### config.mk
export PLATFORM = asap7
export DESIGN_NAME = pc_unit
export DESIGN_NICKNAME = d
export VERILOG_FILES = /design/src/rtl/pc_unit.sv
export SDC_FILE = /design/constraint.sdc
export NUM_CORES = 1
export LEC_CHECK = 0
export ABC_CLOCK_PERIOD_IN_PS = 309
export BUFFER_PORTS_ARGS = -buffer_cell BUFx3_ASAP7_75t_R
export CAP_MARGIN = 0
export CORE_MARGIN = 1.5
export CORE_UTILIZATION = 47
export CORNER = TC
export CTS_BUF_LIST = BUFx8_ASAP7_75t_R
export CTS_CLUSTER_SIZE = 8
export DETAILED_ROUTE_END_ITERATION = 16
export GPL_TIMING_DRIVEN = 1
export PLACE_DENSITY = 0.88
export SKIP_LAST_GASP = 1
export SYNTH_ARGS = -nofsm -noshare
export SYNTH_HDL_FRONTEND = slang
export SYNTH_SLANG_ARGS = --single-unit
### constraint.sdc
# times in ps, capacitances in fF
create_clock -name clk -period 309 [get_ports clk]
set_input_delay 30.9 -clock clk [delete_from_list [all_inputs] [get_ports clk]]
set_output_delay 30.9 -clock clk [all_outputs]
set_load 1 [all_outputs]
### src/rtl/pc_unit.sv
// Program-counter unit for the Mini-MIPS fetch stage: BOOT/RUN/HALT control, next-PC select and EPC capture.
// Define PC_RAS_EN to build the optional circular return-address stack used by jump-and-link/return hints.
module pc_unit #(
  parameter int unsigned     XLEN         = 32,
  parameter logic [XLEN-1:0] RESET_VECTOR = '0,
  parameter logic [XLEN-1:0] EXC_VECTOR   = XLEN'(32'h0000_0080),
  parameter int unsigned     RAS_DEPTH    = 4
) (
  input  logic            clk,
  input  logic            rst,
  input  logic            stall,
  input  logic            branch_taken,
  input  logic [XLEN-1:0] branch_target,
  input  logic            jump,
  input  logic [XLEN-1:0] jump_target,
  input  logic            exception,
  input  logic            halt_req,
  input  logic            resume,
  input  logic            ras_push,
  input  logic            ras_pop,
  output logic [XLEN-1:0] pc,
  output logic [XLEN-1:0] pc_plus4,
  output logic            pc_valid,
  output logic [XLEN-1:0] epc,
  output logic            halted,
  output logic            misalign
);

  typedef enum logic [1:0] {BOOT, RUN, HALT} state_e;

  state_e          state_q, state_d;
  logic [XLEN-1:0] pc_q, pc_d;
  logic [XLEN-1:0] epc_q, epc_d;
  logic            misalign_q, misalign_d;
  logic            jump_fire;
  logic            ras_hit;
  logic [XLEN-1:0] ras_top;
  logic [XLEN-1:0] jump_dest;

  function automatic logic [XLEN-1:0] word_align(input logic [XLEN-1:0] a);
    return {a[XLEN-1:2], 2'b00};
  endfunction

  assign pc_plus4  = pc_q + XLEN'(4);
  assign jump_fire = (state_q == RUN) && !exception && jump;
  assign jump_dest = ras_hit ? ras_top : jump_target;

  always_comb begin
    state_d    = state_q;
    pc_d       = pc_q;
    epc_d      = epc_q;
    misalign_d = 1'b0;
    case (state_q)
      BOOT: begin
        state_d = RUN;
        pc_d    = RESET_VECTOR;
      end
      RUN: begin
        if (exception) begin
          pc_d  = EXC_VECTOR;
          epc_d = pc_q;
        end else begin
          if (jump) begin
            pc_d       = word_align(jump_dest);
            misalign_d = |jump_dest[1:0];
          end else if (branch_taken) begin
            pc_d       = word_align(branch_target);
            misalign_d = |branch_target[1:0];
          end else if (!stall && !halt_req) begin
            // entering HALT freezes the unconsumed fetch address so resume refetches it
            pc_d = pc_plus4;
          end
          if (halt_req) state_d = HALT;
        end
      end
      HALT: begin
        if (exception) begin
          pc_d    = EXC_VECTOR;
          epc_d   = pc_q;
          state_d = RUN;
        end else if (resume) begin
          state_d = RUN;
        end
      end
      default: state_d = BOOT;
    endcase
  end

  always_ff @(posedge clk) begin
    if (rst) begin
      state_q    <= BOOT;
      pc_q       <= RESET_VECTOR;
      epc_q      <= '0;
      misalign_q <= 1'b0;
    end else begin
      state_q    <= state_d;
      pc_q       <= pc_d;
      epc_q      <= epc_d;
      misalign_q <= misalign_d;
    end
  end

`ifdef PC_RAS_EN
  localparam int unsigned PW = (RAS_DEPTH > 1) ? $clog2(RAS_DEPTH) : 1;
  localparam int unsigned CW = $clog2(RAS_DEPTH + 1);

  logic [XLEN-1:0] ras_mem_q [RAS_DEPTH];
  logic [PW-1:0]   top_q, top_inc, top_dec;
  logic [CW-1:0]   cnt_q;
  logic            ras_clear;

  assign ras_clear = exception && (state_q != BOOT);
  assign ras_hit   = jump_fire && ras_pop && (cnt_q != '0);
  assign ras_top   = ras_mem_q[top_q];
  assign top_inc   = (top_q == PW'(RAS_DEPTH - 1)) ? '0 : top_q + PW'(1);
  assign top_dec   = (top_q == '0) ? PW'(RAS_DEPTH - 1) : top_q - PW'(1);

  // top_q always names the newest entry; a push when full silently reuses the oldest slot
  always_ff @(posedge clk) begin
    if (rst || ras_clear) begin
      top_q <= PW'(RAS_DEPTH - 1);
      cnt_q <= '0;
    end else if (jump_fire) begin
      if (ras_push && !ras_hit) begin
        top_q <= top_inc;
        if (cnt_q != CW'(RAS_DEPTH)) cnt_q <= cnt_q + CW'(1);
      end else if (!ras_push && ras_hit) begin
        top_q <= top_dec;
        cnt_q <= cnt_q - CW'(1);
      end
    end
  end

  always_ff @(posedge clk) begin
    if (!rst && jump_fire && ras_push) begin
      if (ras_hit) ras_mem_q[top_q]   <= pc_plus4;
      else         ras_mem_q[top_inc] <= pc_plus4;
    end
  end
`else
  logic unused_ras;
  assign unused_ras = ras_push ^ ras_pop;
  assign ras_hit    = 1'b0;
  assign ras_top    = '0;
`endif

  assign pc       = pc_q;
  assign epc      = epc_q;
  assign misalign = misalign_q;
  assign pc_valid = (state_q == RUN);
  assign halted   = (state_q == HALT);

endmodule

==> impl_results.md, run 1 <==
* Status: complete, but fails checks
* Violated checks: setup timing
* Vias/cell at 7.59
* Syn avg cell area at 0.120 µm²
* R2R Path End: pc[31]$_SDFFE_PP0P_
* Leakage at 0.0867 µW
* GR Util All Layers at 10.8%
* Total chip power at 634 µW
* Die H at 14.3 µm
* Vias in the first global route at 5344
* Initial Util at 48.2%
* DRC at 0
* Placed Cells at 737
* Post-synth cell types at 35
* CP Max Fanout at 5
* Peak VDD IR at 5.06 mV
* Hold EP: state_q[0]$_SDFFE_PP0P_
* Final-report hold violation count at 0
* Sequential share of the synthesized area at 30.7%
* FF+latch count, synth at 63
* Site Rows at 41
* Worst Reg-to-Reg Cells at 6
* Initial DRC Count at 191
* Nets at 759
* Most frequent cells in the layout: BUFx3, INVx1, DFFHQNx1
* CTS tree: built
* Gpl congestion at 0.595
* Buffers on Ports at 164
* Final worst path period need at 355 ps
* Slew @ Worst Pin at 107 ps
* RR Startpoint: pc[2]$_SDFFE_PP0P_
* Clock slew at reported path FFs at 16 ps
* Die footprint at 204 µm²
* Post-DRT Antenna Nets at 0
* Layout Area Growth over Synthesis at 34.9%
* Non-Filler Instances at 772
* Critical path launch point type: flop
* # diodes at 0
* Die width at 14.3 µm
* Adder-cell share of the synthesized area at 0%
* Hold Path Origin: resume
* M3 wire length at 848 µm
* Post-synthesis compound-gate area fraction at 35.3%
* Largest net degree at the start of global routing at 56
* Clock Latency Late Sink at 53 ps
* Largest family of logic cells by synthesized area: compound AO/OA/AOI/OAI gates
* Top layer in use: M5
* Synth Cell Area at 59.9 µm²
* Post-synthesis simple-gate area fraction at 19.2%
* Final HPWL DP at 1410 µm
* Area leader, netlist: DFFHQNx1
* Worst Setup Path Type: reg2out
* WL M2 at 626 µm
* Fill count at 636
* Relative slew slack at 66.6%
* Vias at 5857
* FMAX at 2820 MHz
* Top post-synthesis cells by area: DFFHQNx1, AO21x1, OA211x2
* Crit share post-route at 115%
* Longest Clk Path Bufs at 2
* Fin. max-slew vios at 0
* Total CTS buffers at 9
* Worst Clk Skew at 3.07 ps
* Grt total ovfl at 0
* Most common cell after layout, fill and taps aside: BUFx3
* Setup WS pre-CTS at 8.79 ps
* Hold Path Cell Cnt at 3
* Synth Flop Type: DFFHQNx1
* Max-Cap Viols at 0
* M4 wire len at 290 µm
* Htree depth at 3
* First-pass GRT wire length at 2870 µm
* R2r setup slk at 2 ps
* Drt total wl at 1880 µm
* XOR/XNOR Fraction of Synth Area at 3.48%
* Mapped Cells at 498
* Wire per inst at 2.44 µm
* I/O pins at 173
* Synth warnings at 1
* Worst hold path class: in2reg
* Cell Pwr Density at 7850 mW/mm²
* Worst EP arrival at 324 ps
* Post-synth ARST share at 0%
* Sink Count at 63
* Top-area cell type share of the netlist area at 30.7%
* Worst setup margin at -46.1 ps
* Unrepaired setup endpoints after global routing: true
* DRT Pass-1 Iters at 4
* Proportion of layout cells with a drive suffix above 1 at 52.9%
* Final-report setup violation count at 25
* Worst setup EP type: output pin
* Core Region at 124 µm²
* Root buffer cell: BUFx8
* Worst path required time at 278 ps
state kept, by name, summed over array words and instances (netlist names):
signal / count
epc: 30
misalign: 1
pc: 30
state_q: 2
worst max-delay path by stage:
stage	endpoint	from	slack, ps
global placement	pc_plus4[26]	pc[6]$_SDFFE_PP0P_	9
global route	pc_plus4[26]	pc[2]$_SDFFE_PP0P_	-49
floorplan	pc[31]$_SDFFE_PP0P_	pc[2]$_SDFFE_PP0P_	-18
detailed placement	pc[27]$_SDFFE_PP0P_	pc[13]$_SDFFE_PP0P_	9
finish	pc_plus4[26]	pc[2]$_SDFFE_PP0P_	-46
CTS	pc_plus4[26]	pc[2]$_SDFFE_PP0P_	-38
metal layers:
layer,GRT usage (%),up-vias
M7,0,-
M6,0,0
M5,4.50,0
M4,4.01,140
M3,21.0,601
M2,23.5,2973
M1,-,2143
report_power, final:
group          switching, µW  internal (µW)  total [µW]
registers               5.16            259         264
clock network           93.8            125         218
logic                   67.4           83.3         151
total                    166            467         634
layout make-up:
class	instances	area [µm²]	share of cell area, %
multi-input combinational	318	35.1	43.4
timing repair buffer	219	19.5	24.1
sequential	63	18.4	22.7
inverter	68	2.97	3.68
tap	82	2.39	2.96
clock buffer	11	1.92	2.38
clock inverter	5	0.292	0.361
tie	6	0.262	0.325
cells in the mapped netlist, drive strengths merged, types with 8 or more instances:
cell and count:
AND4 9, AO22 12, NOR2 13, INV 68, DFFHQN 63, OR3 24, OAI21 8, BUF 48
AO21 51, AND3 9, XNOR2 12, OA21 25, AND2 27, OA211 37, AO32 12, OR2 15
OR4 12
cells by family (layout without fill, tap and decap cells):
logic type | Yosys count | count (layout)
compound gates | 181 | 181
buf+inv | 116 | 303
xor+xnor | 13 | 13
other cells | 1 | 6
flops | 63 | 63
simple gates | 124 | 124
metrics by stage:
step | hold WS, ps | cell area, µm² | TNS (ps) | utilization (%)
after floorplan | 47.7 | 60.2 | -29.7 | -
after global placement | 54.5 | 76.4 | 0 | 61.4
after detailed placement | 54.5 | 76.4 | 0 | 61.4
after CTS | 11.8 | 80.3 | -536 | 64.6
after global routing | 13.1 | 80.8 | -832 | 65.0
final | 11.9 | 80.8 | -709 | 65.0
timing repair:
action | 4_1_cts | 5_1_grt
hold endpoints to repair | 4 | 0
endpoints found under the setup margin | 23 | 24
gates cloned | 0 | 0
resized for setup | 6 | 1
hold buffers | 1 | 0
pin swaps | 17 | 12
setup buffers | 14 | 5
worst max-delay path, cell delays in order (launching register included):
cell	delay (ps)
DFFHQNx1	53
OR5x1	60
OR4x1	52
BUFx3	29
OR4x1	41
AOI21x1	15
BUFx3	20
No activity file was read; power rests on OpenSTA's default activity.
==> run 2: changes to the inputs <==
- CAP_MARGIN: 0 -> 20
- CORE_UTILIZATION: 47 -> 45
- CTS_CLUSTER_DIAMETER: default -> 50
- PLACE_DENSITY: 0.88 -> 0.85
==> impl_results.md, run 2 (synthesis gave the netlist of run 1 again) <==
* Crit path from: pc[9]$_SDFFE_PP0P_
* Nets at 769 (+1.3%)
* Worst path required time at 278 ps (about the same)
* Combinational share of power at 23.7% (about the same)
* Slowest-stage cell, CP: DFFHQNx1
* Cell family with most CP delay: simple AND/OR/NAND/NOR gates
* Leakage at 0.0883 µW (+1.9%)
* CP cell instances: OR3x2 > OR4x1 > BUFx3 > OR4x1 > AOI21x1 > BUFx3
* Critical path launch point type: flop
* Worst path depth at 6 (unchanged)
* Unrepaired setup endpoints after global routing: true
* Worst setup EP type: output pin
* Worst hold path class: in2reg
* Buffers on Ports at 164 (unchanged)
* DRT Pass-1 Iters at 4 (unchanged)
* Worst Reg-to-Reg Cells at 7 (+1)
* Hold Path Cell Cnt at 3 (unchanged)
* CP Max Fanout at 5 (unchanged)
* First-pass GRT wire length at 2800 µm (-2.5%)
* Grt total ovfl at 0 (unchanged)
* Largest net degree at the start of global routing at 56 (unchanged)
* Violated checks: setup timing
* Proportion of layout cells with a drive suffix above 1 at 53.7% (+0.82 points)
* Sink Count at 63 (unchanged)
* Initial Util at 45.9% (-2.3 points)
* Final HPWL DP at 1420 µm (+0.74%)
* Worst setup margin at -49.7 ps (-3.59 ps)
* Non-Filler Instances at 784 (+1.6%)
* Root buffer cell: BUFx8
* Peak VDD IR at 2.93 mV (-42%)
* Vias/cell at 7.47 (-1.6%)
* # diodes at 0 (unchanged)
* Vias at 5854 (-0.051%)
* Hold Path Origin: resume
* Clock Latency Late Sink at 53 ps (about the same)
* Vias in the first global route at 5386 (+0.79%)
* Site Rows at 42 (+2.4%)
* Clk network pwr share at 35.0% (+0.5 points)
* Clock slew at reported path FFs at 16 ps (about the same)
* I/O pins at 173 (unchanged)
* Flop pwr share at 41.3% (-0.4 points)
* Post-DRT Antenna Nets at 0 (unchanged)
* Initial DRC Count at 132 (-31%)
* Fin. max-slew vios at 0 (unchanged)
* Slew @ Worst Pin at 104 ps (-2.87 ps)
* Status: complete, but fails checks
* Die width at 14.5 µm (+1.7%)
* RR Startpoint: pc[9]$_SDFFE_PP0P_
* Most common cell after layout, fill and taps aside: BUFx3
* Fin util at 62.6% (-2.4 points)
* Critical path buffers and inverters at 2 (unchanged)
* Slowest Stage Delay on Critical Path at 58 ps (-2 ps)
* Die footprint at 211 µm² (+3.5%)
* Worst Setup Path Type: reg2out
* Worst EP arrival at 328 ps (+4 ps)
* Total CTS buffers at 9 (unchanged)
* CTS tree: built
* FMAX at 2790 MHz (-1.0%)
* GR Util All Layers at 10.4% (-0.47 points)
* Sw Share at 27.6% (+1.3 points)
* Drt total wl at 1870 µm (-1.0%)
* Worst Clk Skew at 2.79 ps (-0.286 ps)
* Final worst path period need at 359 ps (+3.59 ps)
* Wire per inst at 2.38 µm (-2.5%)
* Die H at 14.5 µm (+1.7%)
* Core Region at 130 µm² (+4.9%)
* Htree depth at 3 (unchanged)
* Final-report hold violation count at 0 (unchanged)
* Max-Cap Viols at 0 (unchanged)
* Relative slew slack at 67.5% (+0.90 points)
* Layout Area Growth over Synthesis at 36.4%
* Min Hold Slack at 8.75 ps (-3.17 ps)
* Most frequent cells in the layout: BUFx3, INVx1, DFFHQNx1
* Setup tns final at -741 ps (-32.6 ps)
* Net switching power at 176 µW (+5.9%)
* Final-report setup violation count at 24 (-4.0%)
* Internal at 463 µW (-0.96%)
* Longest Clk Path Bufs at 2 (unchanged)
* Cell Pwr Density at 7830 mW/mm² (-0.26%)
* DRC at 0 (unchanged)
* Gpl congestion at 0.589 (-0.87%)
* Placed Cells at 742 (+0.68%)
* Crit share post-route at 116% (+1.2 points)
* Setup WS pre-CTS at 7.44 ps (-1.35 ps)
run 2: changes by cell type in the layout (fill, tap and decap cells not counted):
cell    before  now
BUFx3      212  223
INVx4        0    4
INVx1       70   68
BUFx6f       6    5
BUFx8       11   10
INVx2        1    0
INVx3        2    1
INVx6        0    1
NOR2x1      10   11
NOR2x2       3    2
run 2: worst min-delay path, delay by kind of cell:
family | cells | cell delay, ps
buf+inv | 1 | 14
compound gates | 1 | 17
simple gates | 1 | 13
run 2: layout make-up:
| cell class | count | area [µm²] |
|---|---|---|
| Clock inverter | 6 | 0.539 |
| Multi-Input combinational cell | 318 | 35.0 |
| Clock buffer | 10 | 1.75 |
| Fill cell | 657 | 48.8 |
| Tie cell | 6 | 0.262 |
| Timing Repair Buffer | 229 | 20.3 |
| Inverter | 68 | 2.97 |
| Sequential cell | 63 | 18.4 |
| Tap cell | 84 | 2.45 |
run 2: through the flow:
| stage | instance area, µm² | total power, µW |
|---|---|---|
| detailed placement | 76.7 | 422 |
| CTS | 80.9 | 639 |
| global route | 81.6 | 657 |
| global placement | 76.7 | 420 |
| floorplan | 60.2 | 366 |
| finish | 81.6 | 639 |
run 2: power groups by stage:
stage | logic, µW | clock network (µW) | registers [µW]
2_1_floorplan | 93.5 | 0 | 272
3_3_place_gp | 149 | 0 | 271
3_5_place_dp | 150 | 0 | 272
4_1_cts | 151 | 224 | 264
5_1_grt | 159 | 234 | 264
6_report | 152 | 224 | 264
run 2: path summary, 6_finish.rpt:
kind	slack, ps	to
max reg2reg	3	pc[23]$_SDFFE_PP0P_
min	9	state_q[0]$_SDFFE_PP0P_
min reg2reg	78	pc[21]$_SDFFE_PP0P_
max	-50	pc_plus4[26]
run 2: what timing repair did:
item | 4_1_cts | 5_1_grt
hold buffers | 1 | 0
endpoints found under the setup margin | 24 | 27
endpoints found under the hold margin | 6 | 0
setup buffers | 18 | 8
gates resized for setup | 3 | 3
pin swaps | 18 | 10
run 2: per-layer routing:
| metal | vias up | routed length (µm) | GRT usage [%] |
|---|---|---|---|
| M7 | - | 0 | 0 |
| M6 | 0 | 1 | 0 |
| M5 | 2 | 131 | 4.69 |
| M4 | 138 | 282 | 3.57 |
| M3 | 580 | 836 | 20.1 |
| M2 | 2971 | 613 | 22.4 |
| M1 | 2163 | - | - |
==> run 3: changes to the inputs <==
- REMOVE_ABC_BUFFERS: default -> 1
==> impl_results.md, run 3 (synthesis gave the netlist of run 1 again) <==
* CP Max Fanout at 5 (unchanged)
* Worst path required time at 278 ps (about the same)
* Flop pwr share at 41.4% (about the same)
* Relative slew slack at 64.7% (-2.7 points)
* Non-Filler Instances at 774 (-1.3%)
* Most common cell after layout, fill and taps aside: BUFx3
* Worst hold path class: in2reg
* Internal at 475 µW (+2.8%)
* Leakage at 0.0875 µW (-0.90%)
* Fin util at 62.2% (-0.38 points)
* Worst EP arrival at 324 ps (-3 ps)
* Combinational share of power at 23.7% (about the same)
* Sink Count at 63 (unchanged)
* Cell Pwr Density at 7860 mW/mm² (+0.47%)
* Vias in the first global route at 5318 (-1.3%)
* Wire per inst at 2.42 µm (+1.7%)
* Min Hold Slack at 13.4 ps (+4.69 ps)
* Worst Clk Skew at 3.24 ps (+0.458 ps)
* CP cell instances: OR3x2 > OR4x1 > BUFx3 > OR3x1 > XNOR2x2 > BUFx3
* Worst Reg-to-Reg Cells at 6 (-1)
* I/O pins at 173 (unchanged)
* M4 wire len at 247 µm (-12%)
* Net switching power at 163 µW (-7.8%)
* Final Instance Area at 81.2 µm² (-0.61%)
* Final HPWL DP at 1400 µm (-1.6%)
* Worst setup EP type: output pin
* Placed Cells at 739 (-0.40%)
* Post-DRT Antenna Nets at 0 (unchanged)
* Slew @ Worst Pin at 113 ps (+8.75 ps)
* Total CTS buffers at 9 (unchanged)
* Crit share post-route at 115% (-1.1 points)
* Worst setup margin at -46.4 ps (+3.35 ps)
* Drt total wl at 1870 µm (+0.43%)
* Violated checks: setup timing
* M3 wire length at 873 µm (+4.4%)
* Die H at 14.5 µm (unchanged)
* Max-Cap Viols at 0 (unchanged)
* DRT Pass-1 Iters at 4 (unchanged)
* Most frequent cells in the layout: BUFx3, INVx1, DFFHQNx1
* Top cell by count, worst path: BUFx3
* Final-report hold violation count at 0 (unchanged)
* Clock slew at reported path FFs at 15 ps (about the same)
* Slowest-stage cell, CP: OR4x1
* DRC at 0 (unchanged)
* WL M2 at 627 µm (+2.3%)
* Fill count at 638 (-2.9%)
* Htree depth at 3 (unchanged)
* Core Region at 130 µm² (unchanged)
* Die width at 14.5 µm (unchanged)
* Clk network pwr share at 34.9% (about the same)
* FMAX at 2810 MHz (+0.94%)
* Placed inst area at 76.4 µm² (-0.48%)
* Fin. max-slew vios at 0 (unchanged)
* Critical path launch point type: flop
* Slowest Stage Delay on Critical Path at 56 ps (-2 ps)
* Nets at 760 (-1.2%)
* Unrepaired setup endpoints after global routing: true
* Site Rows at 42 (unchanged)
* Vias/cell at 7.48 (+0.17%)
* Proportion of layout cells with a drive suffix above 1 at 53.0% (-0.67 points)
* Largest net degree at the start of global routing at 56 (unchanged)
* # diodes at 0 (unchanged)
* Initial Util at 45.9% (unchanged)
* Final worst path period need at 355 ps (-3.35 ps)
* CTS tree: built
* GR Util All Layers at 10.6% (+0.18 points)
* Worst Setup Path Type: reg2out
* Initial DRC Count at 95 (-28%)
* Gpl congestion at 0.577 (-2.1%)
* Buffers on Ports at 164 (unchanged)
* Status: complete, but fails checks
* Die footprint at 211 µm² (unchanged)
* Grt total ovfl at 0 (unchanged)
* Peak VDD IR at 2.59 mV (-11%)
* Layout Area Growth over Synthesis at 35.5%
* Root buffer cell: BUFx8
* Longest Clk Path Bufs at 2 (unchanged)
* First-pass GRT wire length at 2820 µm (+0.68%)
* Hold Path Cell Cnt at 3 (unchanged)
* Clock Latency Late Sink at 53 ps (about the same)
* Final-report setup violation count at 24 (unchanged)
* Setup tns final at -642 ps (+99.9 ps)
* Vias at 5789 (-1.1%)
* Sw Share at 25.5% (-2.1 points)
-- run 3: cell types whose count changed in the layout (fill, tap and decap cells not counted), moves of 2 or more --
cell    change
BUFx4f      +2
INVx4       -4
BUFx6f      +2
BUFx3      -13
INVx1       +2
BUFx8       +2
-- run 3: metrics by stage --
step	power, µW	worst slack, ps
2_1_floorplan	353	-36.1
3_3_place_gp	420	6.36
3_5_place_dp	422	3.83
4_1_cts	638	-42.7
5_1_grt	654	-56.1
6_report	638	-46.4
-- run 3: layer usage --
metal | up-vias | track usage, % | part of all wire [%]
M7 | - | 0 | 0
M6 | 0 | 0 | 0
M5 | 0 | 4.40 | 6.6
M4 | 125 | 4.28 | 13
M2 | 3021 | 22.0 | 33
M3 | 499 | 20.9 | 47
M1 | 2144 | - | -
-- run 3: final cells by class --
class / count / area (µm²) / share of cell area (%)
Multi-Input combinational cell: 318 / 35.2 / 43.3
Timing Repair Buffer: 220 / 19.7 / 24.3
Sequential cell: 63 / 18.4 / 22.6
Inverter: 68 / 2.99 / 3.68
Tap cell: 84 / 2.45 / 3.02
Clock buffer: 12 / 2.10 / 2.59
Tie cell: 6 / 0.262 / 0.323
Clock inverter: 3 / 0.131 / 0.162
-- run 3: final timing paths --
| check | startpoint | end | slack, ps |
|---|---|---|---|
| setup / recovery | pc[8]$_SDFFE_PP0P_ | pc_plus4[25] | -46 |
| hold reg to reg | pc[21]$_SDFFE_PP0P_ | pc[21]$_SDFFE_PP0P_ | 79 |
| setup reg to reg | pc[8]$_SDFFE_PP0P_ | pc[31]$_SDFFE_PP0P_ | 5 |
| hold / removal | resume | state_q[0]$_SDFFE_PP0P_ | 13 |
-- run 3: what timing repair did --
item | in CTS | in global routing
setup buffers | 16 | 4
resized for setup | 11 | 4
cloned | 0 | 0
pin swaps | 24 | 14
endpoints found under the setup margin | 23 | 28
hold buffers | 1 | 0
hold endpoints to repair | 2 | 0
-- run 3: power groups by stage --
stage                     registers, µW  clock network [µW]  logic (µW)
after floorplan                     273                   0        79.6
after global placement              271                   0         149
after detailed placement            272                   0         150
after CTS                           265                 222         151
after global routing                265                 231         158
final                               264                 222         151
-- run 3: critical path: cells and delay by family, from the launching register on --
family	cells	cell delay (ps)
buffers and inverters	2	45
flip-flops	1	56
AND/OR/NAND/NOR	3	138
XOR/XNOR	1	31
